--- src/rtl/bias_relu.sv ---
`default_nettype none
// ============================================================================
// Module   : bias_relu
// Purpose  : Captures a ROWS x COLS signed result matrix and a per-row bias
//            vector, then produces one activation element per clock:
//            result[r][c] = relu(sat32(matrix[r][c] + bias[r])).
//            The finished matrix is held on `result` with `done` high.
// Ports    : clk       - clock, all state updates on rising edge
//            rst       - synchronous active-high reset
//            enable    - start request, sampled only in IDLE and DONE
//            matrix_in - [ROWS][COLS] x 32-bit signed input matrix
//            bias      - [ROWS] x 32-bit signed bias, one per row
//            result    - [ROWS][COLS] x 32-bit activation matrix
//            busy      - high while elements are being produced
//            done      - high while the finished matrix is presented
// Revision : 1.0 - initial release
// ============================================================================
module bias_relu #(
  parameter int ROWS    = 4,
  parameter int COLS    = 4,
  parameter int RELU_EN = 1
) (
  input  logic                              clk,
  input  logic                              rst,
  input  logic                              enable,
  input  logic [ROWS-1:0][COLS-1:0][31:0]   matrix_in,
  input  logic [ROWS-1:0][31:0]             bias,
  output logic [ROWS-1:0][COLS-1:0][31:0]   result,
  output logic                              busy,
  output logic                              done
);

  localparam int RW = (ROWS > 1) ? $clog2(ROWS) : 1;
  localparam int CW = (COLS > 1) ? $clog2(COLS) : 1;
  localparam logic [RW-1:0] LAST_R = RW'(ROWS - 1);
  localparam logic [CW-1:0] LAST_C = CW'(COLS - 1);

  localparam logic [1:0] S_IDLE = 2'd0;
  localparam logic [1:0] S_RUN  = 2'd1;
  localparam logic [1:0] S_DONE = 2'd2;

  logic [1:0]                        state_q, state_d;
  logic [RW-1:0]                     r_q, r_d;
  logic [CW-1:0]                     c_q, c_d;
  logic [ROWS-1:0][COLS-1:0][31:0]   mat_q;
  logic [ROWS-1:0][31:0]             bias_q;
  logic [ROWS-1:0][COLS-1:0][31:0]   result_q;

  logic        capture;
  logic        last_elem;
  logic [31:0] elem;
  logic [31:0] row_bias;
  logic [32:0] sum;
  logic [31:0] sat;
  logic [31:0] act;

  assign capture   = (state_q == S_IDLE) && enable;
  assign last_elem = (r_q == LAST_R) && (c_q == LAST_C);

  // --------------------------------------------------------------------------
  // Datapath: sign-extend both operands to 33 bits so the carry into bit 32
  // exposes overflow; bits [32:31] disagreeing means the sum left 32-bit range.
  // --------------------------------------------------------------------------
  assign elem     = mat_q[r_q][c_q];
  assign row_bias = bias_q[r_q];
  assign sum      = {elem[31], elem} + {row_bias[31], row_bias};

  always_comb begin
    sat = sum[31:0];
    case (sum[32:31])
      2'b01:   sat = 32'h7FFF_FFFF;  // positive overflow
      2'b10:   sat = 32'h8000_0000;  // negative overflow
      default: sat = sum[31:0];
    endcase
  end

  always_comb begin
    act = sat;
    if ((RELU_EN != 0) && sat[31]) begin
      act = 32'h0;
    end
  end

  // --------------------------------------------------------------------------
  // FSM: state register
  // --------------------------------------------------------------------------
  always_ff @(posedge clk) begin
    if (rst) begin
      state_q <= S_IDLE;
      r_q     <= '0;
      c_q     <= '0;
    end else begin
      state_q <= state_d;
      r_q     <= r_d;
      c_q     <= c_d;
    end
  end

  // --------------------------------------------------------------------------
  // FSM: next-state logic (row-major walk over the captured matrix)
  // --------------------------------------------------------------------------
  always_comb begin
    state_d = state_q;
    r_d     = r_q;
    c_d     = c_q;
    case (state_q)
      S_IDLE: begin
        if (enable) begin
          state_d = S_RUN;
          r_d     = '0;
          c_d     = '0;
        end
      end
      S_RUN: begin
        if (last_elem) begin
          state_d = S_DONE;
          r_d     = '0;
          c_d     = '0;
        end else if (c_q == LAST_C) begin
          c_d = '0;
          r_d = r_q + 1'b1;
        end else begin
          c_d = c_q + 1'b1;
        end
      end
      S_DONE: begin
        // Holding enable high keeps the result presented; a restart needs
        // enable to drop for at least one edge first.
        if (!enable) begin
          state_d = S_IDLE;
        end
      end
      default: begin
        state_d = S_IDLE;
        r_d     = '0;
        c_d     = '0;
      end
    endcase
  end

  // --------------------------------------------------------------------------
  // FSM: outputs
  // --------------------------------------------------------------------------
  always_comb begin
    busy = (state_q == S_RUN);
    done = (state_q == S_DONE);
  end

  // --------------------------------------------------------------------------
  // Capture and result registers. Elements not yet rewritten in the current
  // run keep whatever the previous run left there.
  // --------------------------------------------------------------------------
  always_ff @(posedge clk) begin
    if (rst) begin
      mat_q    <= '0;
      bias_q   <= '0;
      result_q <= '0;
    end else begin
      if (capture) begin
        mat_q  <= matrix_in;
        bias_q <= bias;
      end
      if (state_q == S_RUN) begin
        result_q[r_q][c_q] <= act;
      end
    end
  end

  assign result = result_q;

endmodule
`default_nettype wire

--- config.mk ---
export PLATFORM = ihp-sg13g2
export DESIGN_NAME = bias_relu
export DESIGN_NICKNAME = d
export VERILOG_FILES = /design/src/rtl/bias_relu.sv
export SDC_FILE = /design/constraint.sdc
export NUM_CORES = 2
export LEC_CHECK = 0
export ABC_AREA = 1
export BUFFER_PORTS_ARGS = -buffer_cell sg13g2_buf_2
export CAP_MARGIN = 20
export CORE_AREA = 20 20 610 378
export CTS_CLUSTER_DIAMETER = 50
export DETAILED_ROUTE_END_ITERATION = 6
export DIE_AREA = 0 0 630 398
export PLACE_DENSITY = 0.75
export SYNTH_ARGS = -nofsm -noshare
export SYNTH_HDL_FRONTEND = slang
export SYNTH_SLANG_ARGS = --single-unit
--- constraint.sdc ---
create_clock -name clk -period 2.91 [get_ports clk]
set_input_delay 0.1455 -clock clk [delete_from_list [all_inputs] [get_ports clk]]
set_output_delay 0.1455 -clock clk [all_outputs]
set_load 0.02 [all_outputs]
==> impl_metrics.toml <==
[floorplanning]
core_um2 = 209400
fp.dieW_um = 630
die_height_um = 398
taps_inserted = 0
dieArea_um2 = 250700
core.rowCount = 94
number_of_ports_placed_on_the_die_boundary = 1157
initial_utilization = 0.4864

[setup_path]
crit_required_ps = 3210
setup_crit_start_kind = "register"
path_class = "register to register"
critPathMaxStageDelay_ps = 260
timing.critical_path.arrival_ps = 4110
reg2reg_depth = 49
slack_of_the_worst_reg_to_reg_path_ps = -900
cp_common_cell = "sg13g2_nand2_2"
critical_path.slowest_cell = "sg13g2_dfrbpq_2"
highest_fanout_seen_on_the_critical_path = 8
crit_path_end_kind = "register"

[clock_tree]
cts.sinks = 1142
cts_buffers = 201
clock_path_buffers = 4
clock_slew_at_the_register_clock_pins_of_the_worst_setup_and_hold_paths_ps = 30
ctsHtreeMaxLevel = 5
worst_skew_pair.late_latency_ps = 440
root_buffer = "sg13g2_buf_16"
clock_tree_from_tritoncts = "built"

[sta]
setup_viol_count_final = 496
finalCriticalPeriod_ps = 3810
drv_fanout = 1
fmax_ghz = 0.2624
tightestPinTransition_ps = 790.3
layout_worst_path_cycle_share = 1.309
final_max_slew_viol_count = 0
finalClockSkew_ps = 21.78
rsz_0062_raised_after_global_routing = "true"
finalWorstSetupSlack_ps = -900.4
final_hold_fails = 0
timing.slew.headroom = 0.6848

[placement]
dp_hpwl_um = 243700
port_buffers = 1140
preCtsSetupSlack_ps = -820.3
detailed_place.area_um2 = 120300
place.gp.congestion = 0.5849

[layout]
sequential_cell_area_um2 = 55950
post-route-cell-area_um2 = 143400
design.final.nets = 10120
multi_input_area_um2 = 32170
final.fill_count = 9000
area.growth.synth_to_final_pct = 40.77
drive_above_1_share = 0.2354

[drt]
wl_um = 347400
routed_wire_length_per_instance_um = 36.51
drt-initial-drc-count = 5757
detailroute.via_count = 59120
via_per_inst = 6.212
wl_metal4_um = 46890
wl_metal3_um = 133000
first_pass_iters = 5
drt-metal2-wl_um = 167100
ant_nets = 0
drc_errors = 0

[global_routing]
grt_antenna_before_repair = 4
grt_overflow_total = 0
grt.total_usage = 0.1709
first_pass_grt_wire_length_um = 485200
first_global_vias = 57230
grt_start_max_net_pins = 17

[run]
cap_violations = 0

[synth]
postSynthRegisterBits = 1142
ys.warnings.count = 1
synthFlopType = "sg13g2_dfrbpq_1"
synthTopCellsByArea = "sg13g2_dfrbpq_1 (55%), sg13g2_o21ai_1 (10%), sg13g2_a21oi_1 (8.6%)"
post-synth-top-area-fraction = 0.5493
syn_area_um2 = 101900
postSynthAreaPerCell_um2 = 18.21
seq_area_frac_synth = 0.5493
post_synth_num_cell_types = 35
post_synthesis_cells = 5593
synth_largest_area_cell = "sg13g2_dfrbpq_1"

[min_path]
min-delay-path-class = "primary input to register"
min_path_cells = 3

[pwr]
power.ir.vdd_worst_v = 0.009678
p_leak_nw = 5470
power.density_nw_per_um2 = 314.4

[outcome]
violations = "fanout limit, setup timing"
outcome = "complete, but fails checks"
## placed cells by master, fill, tap and decap left out, types with 18 or more instances in the layout
cell type and count:
sg13g2_buf_8 123, sg13g2_nand2_2 131, sg13g2_nand2b_1 45, sg13g2_a22oi_1 282, sg13g2_o21ai_1 1151, sg13g2_xor2_1 18
sg13g2_buf_4 33, sg13g2_dfrbpq_1 1140, sg13g2_inv_1 686, sg13g2_nor2_1 62, sg13g2_dlygate4sd3_1 641, sg13g2_a21oi_1 855
sg13g2_tiehi 1142, sg13g2_buf_16 225, sg13g2_a21oi_2 417, sg13g2_nand3_1 28, sg13g2_nand2_1 110, sg13g2_buf_2 1258
sg13g2_buf_1 1031, sg13g2_or4_1 24
## where the power goes
| group | total (mW) | switching [mW] | internal (mW) |
|---|---|---|---|
| combinational | 6.30 | 3.51 | 2.79 |
| sequential | 22.6 | 0.344 | 22.2 |
| clock | 16.2 | 5.47 | 10.7 |
| total | 45.1 | 9.32 | 35.8 |
## layer usage
layer | vias up | GRT usage | part of all wire
Metal1 | 26670 | - | -
Metal2 | 28130 | 0.4198 | 0.48
Metal3 | 4244 | 0.2359 | 0.38
Metal4 | 79 | 0.05021 | 0.13
Metal5 | - | 0.0002941 | 0.0013
## state kept, by name, indices dropped and copies added, names as in the netlist
signal,count
bias_q,128
c_q,2
mat_q,512
r_q,2
result,496
state_q,2
## cells by family (layout without fill, tap and decap cells)
| logic type | after synthesis | after routing | share of synthesized area |
|---|---|---|---|
| AO/OA/AOI/OAI | 2718 | 2718 | 0.2640 |
| XOR/XNOR | 28 | 28 | 0.003990 |
| buffers and inverters | 1252 | 4018 | 0.1417 |
| flip-flops | 1142 | 1142 | 0.5493 |
| other | 2 | 1160 | 0.0001425 |
| AND/OR/NAND/NOR | 451 | 451 | 0.04086 |
## Yosys cell counts, types with 7 or more instances
| cell type | n |
|---|---|
| sg13g2_a21oi_1 | 966 |
| sg13g2_a21oi_2 | 306 |
| sg13g2_a221oi_1 | 13 |
| sg13g2_a22oi_1 | 282 |
| sg13g2_and2_1 | 7 |
| sg13g2_buf_1 | 323 |
| sg13g2_buf_16 | 127 |
| sg13g2_buf_4 | 7 |
| sg13g2_buf_8 | 95 |
| sg13g2_dfrbpq_1 | 1142 |
| sg13g2_dlygate4sd2_1 | 14 |
| sg13g2_inv_1 | 674 |
| sg13g2_nand2_1 | 122 |
| sg13g2_nand2_2 | 119 |
| sg13g2_nand2b_1 | 47 |
| sg13g2_nand3_1 | 28 |
| sg13g2_nor2_1 | 70 |
| sg13g2_nor2_2 | 8 |
| sg13g2_nor2b_1 | 11 |
| sg13g2_o21ai_1 | 1151 |
| sg13g2_or4_1 | 24 |
| sg13g2_xnor2_1 | 10 |
| sg13g2_xor2_1 | 18 |
## worst paths after layout
path / from / to
setup reg to reg: r_q[0] / result[102]
hold reg to reg: mat_q[51] / mat_q[51]
hold / removal: matrix_in[318] / mat_q[318]
setup / recovery: r_q[0] / result[102]
## stage by stage
stage	utilization	setup TNS [ps]	hold slack [ps]	instances	total power, mW
after floorplan	-	-47440	198.2	6749	26.24
after global placement	0.5745	-348260	276.2	8506	27.26
after detailed placement	0.5745	-360830	277.9	8507	27.37
after CTS	0.6783	-295890	1.823	9505	44.02
after global routing	0.6847	-545570	17.13	9517	46.05
final	0.6847	-415390	88.21	9517	45.09
## worst max-delay path, delay by kind of cell, from the launching register on
family	cells	cell delay (ps)
simple gates	36	2120
buf+inv	9	880
flops	1	260
xor+xnor	1	110
compound gates	3	290
## timing repair
item                       CTS  global route
hold buffers               641             0
hold endpoints to repair   642             0
setup buffers              118            29
pin swaps                   12            31
gates cloned                 0             0
resized for setup           71           172
setup endpoints to repair  496           496
## cell type report
type                       count  share of cell area
inverter                     681             0.02609
clock inverter                26            0.001240
multi-input combinational   3197              0.2243
antenna                        2          0.00007592
clock buffer                 216             0.06772
sequential                  1142              0.3902
tie                         1158             0.05861
timing repair buffer        3095              0.2318
No activity file was read; power rests on OpenSTA's default activity.
